**src/rtl/alu_sched_pkg.sv**
```systemverilog
// Shared definitions for the two-port ALU scheduler: opcodes, flag bit
// positions, FSM state encoding and the multi-cycle opcode classifier.
package alu_sched_pkg;

  localparam logic [2:0] OP_ADD = 3'd0;
  localparam logic [2:0] OP_SUB = 3'd1;
  localparam logic [2:0] OP_MUL = 3'd2;
  localparam logic [2:0] OP_DIV = 3'd3;
  localparam logic [2:0] OP_AND = 3'd4;
  localparam logic [2:0] OP_OR  = 3'd5;
  localparam logic [2:0] OP_XOR = 3'd6;
  localparam logic [2:0] OP_MOD = 3'd7;

  // Bit positions inside the 4-bit {V,C,Z,S} flag vector.
  localparam int FLAG_V = 3;
  localparam int FLAG_C = 2;
  localparam int FLAG_Z = 1;
  localparam int FLAG_S = 0;

  // Hold counter width; wide enough for the largest legal latency (15).
  localparam int CNT_W = 4;

  typedef enum logic [1:0] {
    ST_IDLE = 2'd0,
    ST_EXEC = 2'd1,
    ST_HOLD = 2'd2
  } sched_state_e;

  // Opcodes that occupy the ALU for the configured multi-cycle latency.
  function automatic logic is_multicycle(input logic [2:0] op);
    return (op == OP_MUL) || (op == OP_DIV) || (op == OP_MOD);
  endfunction

endpackage

```
**src/rtl/alu_scheduler_alu.sv**
```systemverilog
// Shared combinational ALU. Add/sub report carry (sub: borrow, a < b unsigned)
// and signed overflow; all other ops clear V and C. Division by zero yields
// all ones, modulo by zero yields the dividend.
module alu_scheduler_alu
  import alu_sched_pkg::*;
#(
  parameter int unsigned WIDTH = 32
) (
  input  logic [WIDTH-1:0] a_i,
  input  logic [WIDTH-1:0] b_i,
  input  logic [2:0]       op_i,
  output logic [WIDTH-1:0] result_o,
  output logic [3:0]       flags_o
);

  logic [WIDTH:0] sum;
  logic [WIDTH:0] diff;
  logic           carry;
  logic           ovf;

  // Opcode decode and flag generation.
  always_comb begin
    sum      = {1'b0, a_i} + {1'b0, b_i};
    diff     = {1'b0, a_i} - {1'b0, b_i};
    result_o = '0;
    carry    = 1'b0;
    ovf      = 1'b0;
    case (op_i)
      OP_ADD: begin
        result_o = sum[WIDTH-1:0];
        carry    = sum[WIDTH];
        ovf      = (a_i[WIDTH-1] == b_i[WIDTH-1]) && (sum[WIDTH-1] != a_i[WIDTH-1]);
      end
      OP_SUB: begin
        result_o = diff[WIDTH-1:0];
        carry    = diff[WIDTH];
        ovf      = (a_i[WIDTH-1] != b_i[WIDTH-1]) && (diff[WIDTH-1] != a_i[WIDTH-1]);
      end
      OP_MUL:  result_o = a_i * b_i;
      OP_DIV:  result_o = (b_i == '0) ? '1 : a_i / b_i;
      OP_AND:  result_o = a_i & b_i;
      OP_OR:   result_o = a_i | b_i;
      OP_XOR:  result_o = a_i ^ b_i;
      OP_MOD:  result_o = (b_i == '0) ? a_i : a_i % b_i;
      default: result_o = '0;
    endcase
    flags_o         = '0;
    flags_o[FLAG_V] = ovf;
    flags_o[FLAG_C] = carry;
    flags_o[FLAG_Z] = (result_o == '0);
    flags_o[FLAG_S] = result_o[WIDTH-1];
  end

endmodule

```
**src/rtl/alu_scheduler.sv**
```systemverilog
// Two-requester round-robin scheduler in front of the shared ALU.
// Handshakes: a request transfers on a rising edge where reqN_valid and
// reqN_ready are both high; a response transfers on a rising edge where
// resp_valid and resp_ready are both high. Requesters hold valid/payload
// stable until ready; response registers stay stable while stalled.
// Optional feature macro: ALU_DIVZERO_TRAP_EN (div/mod by zero reports
// resp_err with a zero result and skips the multi-cycle hold).
// dbg_state exposes the FSM state for observation.
module alu_scheduler
  import alu_sched_pkg::*;
#(
  parameter int unsigned MULDIV_LAT = 4,   // legal 1..15
  parameter int unsigned WIDTH      = 32
) (
  input  logic             clk,
  input  logic             rst,
  input  logic             req0_valid,
  output logic             req0_ready,
  input  logic [WIDTH-1:0] req0_a,
  input  logic [WIDTH-1:0] req0_b,
  input  logic [2:0]       req0_op,
  input  logic             req1_valid,
  output logic             req1_ready,
  input  logic [WIDTH-1:0] req1_a,
  input  logic [WIDTH-1:0] req1_b,
  input  logic [2:0]       req1_op,
  output logic             resp_valid,
  input  logic             resp_ready,
  output logic             resp_id,
  output logic [WIDTH-1:0] resp_result,
  output logic [3:0]       resp_flags,
  output logic             resp_err,
  output logic [1:0]       dbg_state
);

  localparam logic [CNT_W-1:0] LAT_CNT = CNT_W'(MULDIV_LAT - 1);

  sched_state_e     state_q, state_d;
  logic [CNT_W-1:0] cnt_q, cnt_d;
  logic             last_q;
  logic [WIDTH-1:0] a_q, b_q;
  logic [2:0]       op_q;
  logic             id_q;
  logic             resp_id_q;
  logic [WIDTH-1:0] result_q, result_d;
  logic [3:0]       flags_q, flags_d;
  logic             err_q, err_d;

  logic             any_valid;
  logic             win_id;
  logic [WIDTH-1:0] win_a, win_b;
  logic [2:0]       win_op;
  logic [CNT_W-1:0] cnt_start;
  logic             grant;
  logic             capture;
  logic             trap_win;
  logic             trap_exec;
  logic [WIDTH-1:0] alu_result;
  logic [3:0]       alu_flags;

`ifdef ALU_DIVZERO_TRAP_EN
  assign trap_win  = ((win_op == OP_DIV) || (win_op == OP_MOD)) && (win_b == '0);
  assign trap_exec = ((op_q == OP_DIV) || (op_q == OP_MOD)) && (b_q == '0);
`else
  assign trap_win  = 1'b0;
  assign trap_exec = 1'b0;
`endif

  // Round-robin winner: a lone valid wins; on a tie the port that was not
  // granted last wins.
  always_comb begin
    any_valid = req0_valid | req1_valid;
    if (req0_valid && req1_valid) begin
      win_id = ~last_q;
    end else begin
      win_id = req1_valid;
    end
    win_a     = win_id ? req1_a  : req0_a;
    win_b     = win_id ? req1_b  : req0_b;
    win_op    = win_id ? req1_op : req0_op;
    cnt_start = (is_multicycle(win_op) && !trap_win) ? LAT_CNT : '0;
  end

  // Next-state logic; grants happen from IDLE or on the HOLD handshake.
  always_comb begin
    state_d = state_q;
    cnt_d   = cnt_q;
    grant   = 1'b0;
    capture = 1'b0;
    case (state_q)
      ST_IDLE: begin
        if (any_valid) begin
          grant   = 1'b1;
          cnt_d   = cnt_start;
          state_d = ST_EXEC;
        end
      end
      ST_EXEC: begin
        if (cnt_q == '0) begin
          capture = 1'b1;
          state_d = ST_HOLD;
        end else begin
          cnt_d = cnt_q - CNT_W'(1);
        end
      end
      ST_HOLD: begin
        if (resp_ready) begin
          if (any_valid) begin
            grant   = 1'b1;
            cnt_d   = cnt_start;
            state_d = ST_EXEC;
          end else begin
            state_d = ST_IDLE;
          end
        end
      end
      default: state_d = ST_IDLE;
    endcase
  end

  // Response payload: trapped div/mod-by-zero overrides the ALU output.
  always_comb begin
    if (trap_exec) begin
      result_d        = '0;
      flags_d         = '0;
      flags_d[FLAG_Z] = 1'b1;
      err_d           = 1'b1;
    end else begin
      result_d = alu_result;
      flags_d  = alu_flags;
      err_d    = 1'b0;
    end
  end

  // State, operand latch and response registers.
  always_ff @(posedge clk) begin
    if (rst) begin
      state_q   <= ST_IDLE;
      cnt_q     <= '0;
      last_q    <= 1'b1;
      a_q       <= '0;
      b_q       <= '0;
      op_q      <= OP_ADD;
      id_q      <= 1'b0;
      resp_id_q <= 1'b0;
      result_q  <= '0;
      flags_q   <= '0;
      err_q     <= 1'b0;
    end else begin
      state_q <= state_d;
      cnt_q   <= cnt_d;
      if (grant) begin
        a_q    <= win_a;
        b_q    <= win_b;
        op_q   <= win_op;
        id_q   <= win_id;
        last_q <= win_id;
      end
      if (capture) begin
        resp_id_q <= id_q;
        result_q  <= result_d;
        flags_q   <= flags_d;
        err_q     <= err_d;
      end
    end
  end

  alu_scheduler_alu #(
    .WIDTH(WIDTH)
  ) u_alu (
    .a_i     (a_q),
    .b_i     (b_q),
    .op_i    (op_q),
    .result_o(alu_result),
    .flags_o (alu_flags)
  );

  assign req0_ready  = grant & ~win_id;
  assign req1_ready  = grant & win_id;
  assign resp_valid  = (state_q == ST_HOLD);
  assign resp_id     = resp_id_q;
  assign resp_result = result_q;
  assign resp_flags  = flags_q;
  assign resp_err    = err_q;
  assign dbg_state   = state_q;

endmodule

```
**config.mk**
```make
export PLATFORM = asap7
export DESIGN_NAME = alu_scheduler
export DESIGN_NICKNAME = d
export VERILOG_FILES = /design/src/rtl/alu_sched_pkg.sv /design/src/rtl/alu_scheduler_alu.sv /design/src/rtl/alu_scheduler.sv
export SDC_FILE = /design/constraint.sdc
export NUM_CORES = 2
export LEC_CHECK = 0
export BUFFER_PORTS_ARGS = -buffer_cell BUFx2_ASAP7_75t_R
export CAP_MARGIN = 20
export CORE_UTILIZATION = 60
export CORNER = WC
export CTS_BUF_LIST = BUFx4_ASAP7_75t_R BUFx8_ASAP7_75t_R
export DETAILED_ROUTE_END_ITERATION = 12
export PLACE_DENSITY = 0.79
export SLEW_MARGIN = 10
export SYNTH_ARGS = -nofsm -noshare
export SYNTH_HDL_FRONTEND = slang
export SYNTH_HIERARCHICAL = 1
export SYNTH_MINIMUM_KEEP_SIZE = 0
export SYNTH_SLANG_ARGS = --single-unit
```
**constraint.sdc**
```tcl
# times in ps, capacitances in fF
create_clock -name clk -period 14870 [get_ports clk]
set_clock_uncertainty 10 [all_clocks]
set_input_delay 2230.5 -clock clk [delete_from_list [all_inputs] [get_ports clk]]
set_output_delay 2230.5 -clock clk [all_outputs]
set_load 0.5 [all_outputs]
```
-- Word-level counts from Yosys, hierarchy flattened
Cells that the tools add are included.
- div/mod/pow operators: 2
- eq/ne operators: 20
- reduce and logical (&&, ||, !) cells: 13
- muxes and demuxes: 24
- bitwise gates (word level): 8
- multipliers: 1
- add/subtract/negate cells: 3
- operators by type and width (operator ; number):
    case mux 32 bit (8 select lines) ; 1
    2-to-1 mux 32 bit ; 4
    logical NOT 32 bit ; 2
    adder 32 x 32 -> 33 bit ; 1
    subtractor 32 x 32 -> 33 bit ; 1
    AND 32 bit ; 1
    divider 32 x 32 -> 32 bit ; 1
    remainder unit 32 x 32 -> 32 bit ; 1
    multiplier 32 x 32 -> 32 bit ; 1
    bitwise OR 32 bit ; 1
    XOR 32 bit ; 1
    equality test 3 bit (second input constant) ; 5
    equality test 3 x 2 -> 1 bit (second input constant) ; 4
    2-to-1 mux 4 bit ; 3
    case mux 4 bit (3 select lines) ; 1
    2-to-1 mux 2 bit ; 4
    2-to-1 mux 1 bit ; 6
    != test 2 bit (second input constant) ; 3
    case mux 1 bit (2 select lines) ; 3
    case mux 2 bit (3 select lines) ; 1
    AND reduction 3 bit ; 2
    logical NOT 4 bit ; 1
    subtractor 4 x 1 -> 4 bit (second input constant) ; 1
    equality test 3 x 1 -> 1 bit (second input constant) ; 1
    14 further kinds ; 21
- register bits: 112
- input bits: 139
- output and inout port bits: 43
- word-level logic and storage cells: 81

-- Logic depth before layout (Yosys ltp)
- depth in word-level cells: 10
- mapped depth: 297

-- By module
The synthesis kept the hierarchy.
- by module, submodules not included (module ; cells each ; times used ; area an instance (um^2)):
    alu_scheduler_alu ; 9885 ; 1 ; 1127.923
    alu_scheduler ; 765 ; 1 ; 88.938

-- Least setup slack after synthesis
Ideal clock, no wire load.
- path type: reg2reg
- from: reg b_q[0]
- to: reg flags_q[1], in the netlist resp_flags[1]
- cell stages (with the launch flop): 287
- arrival time: 13031.7 ps
- path slack: 1800.7 ps
- buffers on the path: 49
- cells stage by stage: DFFHQNx1 -> INVx1 -> BUFx8 -> BUFx4f -> BUFx6f -> BUFx6f -> BUFx6f -> BUFx8 -> BUFx8 -> BUFx6f -> BUFx8 -> BUFx4f -> BUFx2 -> BUFx2 -> BUFx2 -> BUFx2 -> NAND2x1 -> FAx1 -> [... 251 more ...] -> AO211x2 -> AO22x1 -> AO22x2 -> AO21x2 -> AOI211x1 -> OA21x2 -> OA211x2 -> AO221x1 -> BUFx6f -> AO221x1 -> OA211x2 -> BUFx4f -> NOR2x1 -> AND4x1 -> AND5x1 -> AND5x2 -> OA211x2 -> BUFx2
- longest elaborated chain between the ends: 4
- elaborated cells between the ends (all ways): 13
- classes of those cells: add/sub: 2; mul: 1; div: 2; mux: 3; bitwise: 3; reduce/logical: 2
- ends and longest elaborated chain (what ; line ; text):
    from (decl) ; alu_scheduler.sv:41 ; logic [WIDTH-1:0] a_q, b_q;
    from (signal assigned) ; alu_scheduler.sv:154 ; b_q <= win_b;
    remainder unit 32 x 32 -> 32 bit (tied with other cells) ; alu_scheduler_alu.sv:44 ; OP_MOD: result_o = (b_i == '0) ? a_i : a_i % b_i;
    2-to-1 mux 32 bit (on tied branches) ; alu_scheduler_alu.sv:44, alu_scheduler_alu.sv:40 ;
    case mux 32 bit (8 select lines) (*) ; alu_scheduler_alu.sv:28 ; case (op_i)
    net alu_result[8] ; alu_scheduler.sv:58 ; logic [WIDTH-1:0] alu_result;
    logical NOT 32 bit (*) ; alu_scheduler_alu.sv:50 ; flags_o[FLAG_Z] = (result_o == '0);
    net alu_flags[1] ; alu_scheduler.sv:59 ; logic [3:0] alu_flags;
    to (signal assigned) ; alu_scheduler.sv:162 ; flags_q <= flags_d;
    to (decl) ; alu_scheduler.sv:46 ; logic [3:0] flags_q, flags_d;
Mark *: on every way through the listed nets, which the timed path passes. The rest lies on a longest branch.
A chain may end at the register's enable or synchronous reset.

-- Worst setup path after layout
- from: reg b_q[13]
- to: reg flags_q[1], in the netlist resp_flags[1]
- longest elaborated chain between the ends: 4
- elaborated cells between the ends (all ways): 13
- classes of those cells: add/sub: 2; mul: 1; div: 2; mux: 3; bitwise: 3; reduce/logical: 2
- ends and longest elaborated chain (what ; line):
    remainder unit 32 x 32 -> 32 bit (tied with other cells) ; alu_scheduler_alu.sv:44
    2-to-1 mux 32 bit (on tied branches) ; alu_scheduler_alu.sv:44, alu_scheduler_alu.sv:40
    case mux 32 bit (8 select lines) (*) ; alu_scheduler_alu.sv:28
    logical NOT 32 bit (*) ; alu_scheduler_alu.sv:50
    net alu_flags[1] ; alu_scheduler.sv:59
Marks and branches as above.

==> flow_summary.json <==
{
  "firstDrtPassIters": 8,
  "row_count": 166,
  "slew_headroom": 0.09095,
  "grt_pass1_wl_mm": 52.54,
  "synth_cell_types": 76,
  "whs_endpoint": "cnt_q[2]",
  "syn_area_um2": 1217,
  "worstPathArrival_ps": 14702,
  "whs_ps": 102.1,
  "cts_sinks": 112,
  "ys_seq_area_frac": 0.02684,
  "gr-usage-all-layers": 0.1903,
  "routed_via_density": 9.455,
  "slew_violations": 0,
  "cap_violations": 0,
  "routedWlPerCell_um": 3.450,
  "syn-num-nets": 11209,
  "max_stage_delay_ps": 115,
  "hp-class": "flip-flop to flip-flop",
  "num_vias": 100927,
  "dieHeight_um": 47.03,
  "first_global_vias": 88305,
  "dp.cells": 10615,
  "drt-initial-drc-count": 2554,
  "start_util": 0.6036,
  "yosysMostFrequentCell": "XNOR2x2",
  "cts_max_path_buffers": 2,
  "r2r_end": "resp_flags[1]",
  "final_area_um2": 1176,
  "ys.flop_type": "DFFHQNx1",
  "reg2reg_depth": 255,
  "drc": 0,
  "start_kind": "flip-flop",
  "critPathTopFamily": "compound AO/OA/AOI/OAI gates",
  "path_clk_slew_ps": 47,
  "portBuffers": 180,
  "post-place-ws_ps": 59.67,
  "syn_to_final_growth_pct": -3.344,
  "antennaDiodeCount": 0,
  "synth_common_cells": "1,226 x XNOR2x2, 1,176 x AND2x2, 1,119 x INVx1, 565 x AO21x1, 562 x NAND2x1",
  "period_share": 0.9839,
  "r2r-start": "b_q[13]",
  "synthCells": 10650,
  "h-tree-depth": 3,
  "synth_top_area_cell": "XNOR2x2",
  "drive_gt1_frac": 0.5245,
  "finalCriticalPeriod_ps": 14631,
  "r2r_slack_ps": 239,
  "dpl-instance-area_um2": 1169,
  "yosys_warnings": 33,
  "cts_tree": "built",
  "ant_nets": 0,
  "synth.top_cell.area_share": 0.1616,
  "layout_setup_ws_ps": 239.2,
  "tightest_slew_ps": 290.9,
  "status": "completed",
  "nets": 10812,
  "die_x_um": 47.03,
  "synth.avg_cell_area_um2": 0.1143,
  "crit_required_ps": 14941,
  "root_buffer": "BUFx8",
  "hpwl_mm": 28.63,
  "hold_viol": 0,
  "core_um2": 2016,
  "async_flop_share": 0,
  "cp_num_buf_inv": 23,
  "finalSetupViolations": 0,
  "end_kind": "flip-flop",
  "hold_depth": 2,
  "die_area_um2": 2212,
  "cts_hold_buffers": 0,
  "grt.overflow.total": 0,
  "ys_ff_latch": 112,
  "fin_cells": 10674,
  "synth.area.top_cells": "XNOR2x2 16%, AND2x2 8.5%, FAx1 7.0%, MAJx2 5.7%, OA21x2 4.7%",
  "worst-setup-path-type": "flip-flop to flip-flop",
  "fmax_ghz": 0.06835,
  "place.gp.congestion": 0.7309,
  "cp_slowest_cell": "AO221x2",
  "ios": 182,
  "wl_mm": 36.82,
  "insertion_delay_ps": 100,
  "crit_fanout": 52,
  "cts_buffers": 9,
  "cp_common_cell": "XNOR2x2",
  "grt_max_degree": 69,
  "holdCritStartpoint": "cnt_q[2]"
}
==> placed cells by master, fill, tap and decap left out, types with 63 or more instances in the layout <==
cell / instances
NAND3x1: 81
AND3x1: 295
AO221x1: 86
OR3x1: 347
AND2x2: 1176
BUFx2: 311
AOI211x1: 69
OR4x1: 82
INVx1: 1054
AO21x1: 564
AO32x1: 63
FAx1: 420
XNOR2x2: 1226
MAJx2: 526
OA21x2: 558
AO21x2: 64
NAND2x1: 563
OAI21x1: 238
DFFHQNx1: 111
OR2x2: 243
AOI21x1: 229
NOR2x1: 278
OA211x2: 380
AND4x1: 82
OA31x2: 102
NOR3x1: 67
XOR2x2: 167
==> layer usage <==
layer  wire length (um)  global-route usage
M5                 1836             0.05322
M6                  136           0.0003349
M4                 6660             0.08541
M2                10690              0.4015
M3                17470              0.3868
M7                   25           0.0008230
==> worst max-delay path by stage <==
stage                        from       endpoint  slack [ps]  depth (start not counted)
after global routing      b_q[13]  resp_flags[1]         -10                        252
after floorplan            b_q[0]  resp_flags[1]        1801                        286
after global placement    b_q[13]  resp_flags[1]         327                        248
final                     b_q[13]  resp_flags[1]         239                        255
after CTS                 b_q[13]  resp_flags[1]          35                        247
after detailed placement  b_q[13]  resp_flags[1]          60                        247
==> kinds of logic after synthesis <==
kind of cell,count (synthesis),share of synthesized area
buffers and inverters,1967,0.1171
other,1,0.00003594
flip-flops,112,0.02684
adder cells (fa/ha/maj),946,0.1272
AND/OR/NAND/NOR,3519,0.2730
XOR/XNOR,1432,0.1892
AO/OA/AOI/OAI,2673,0.2667
==> timing repair <==
| item | in CTS | in global routing |
|---|---|---|
| resized for setup | 0 | 6 |
| hold endpoints to repair | 0 | 0 |
| setup buffers | 0 | 35 |
| setup endpoints to repair | 0 | 34 |
==> metrics by stage <==
stage / TNS [ps] / utilization
2_1_floorplan: 0 / -
3_3_place_gp: 0 / 0.5796
3_5_place_dp: 0 / 0.5796
4_1_cts: 0 / 0.5812
5_1_grt: -10.38 / 0.5834
6_report: 0 / 0.5834
==> cell type report <==
type | instances | area [um^2]
timing repair buffer | 405 | 32.72
fill | 10202 | 839.9
inverter | 1148 | 52.63
tap | 416 | 12.13
tie | 1 | 0.04374
clock inverter | 6 | 1.648
clock buffer | 10 | 1.677
sequential | 112 | 32.67
multi-input combinational | 8576 | 1043
==> worst min-delay path: stages, from the launching register on <==
cell and delay, ps:
DFFHQNx1 94, AO21x1 32, AOI21x1 13
==> registers in the layout, indices dropped and copies added, names as in the netlist <==
name         cells
id_q             1
resp_flags       4
cnt_q            4
resp_result     32
last_q           1
dbg_state        2
a_q             32
resp_id          1
op_q             3
b_q             32
Power is left out: the tool's default activity adds up to more than one toggle a clock period on the data nets, which glitch-free logic cannot reach.
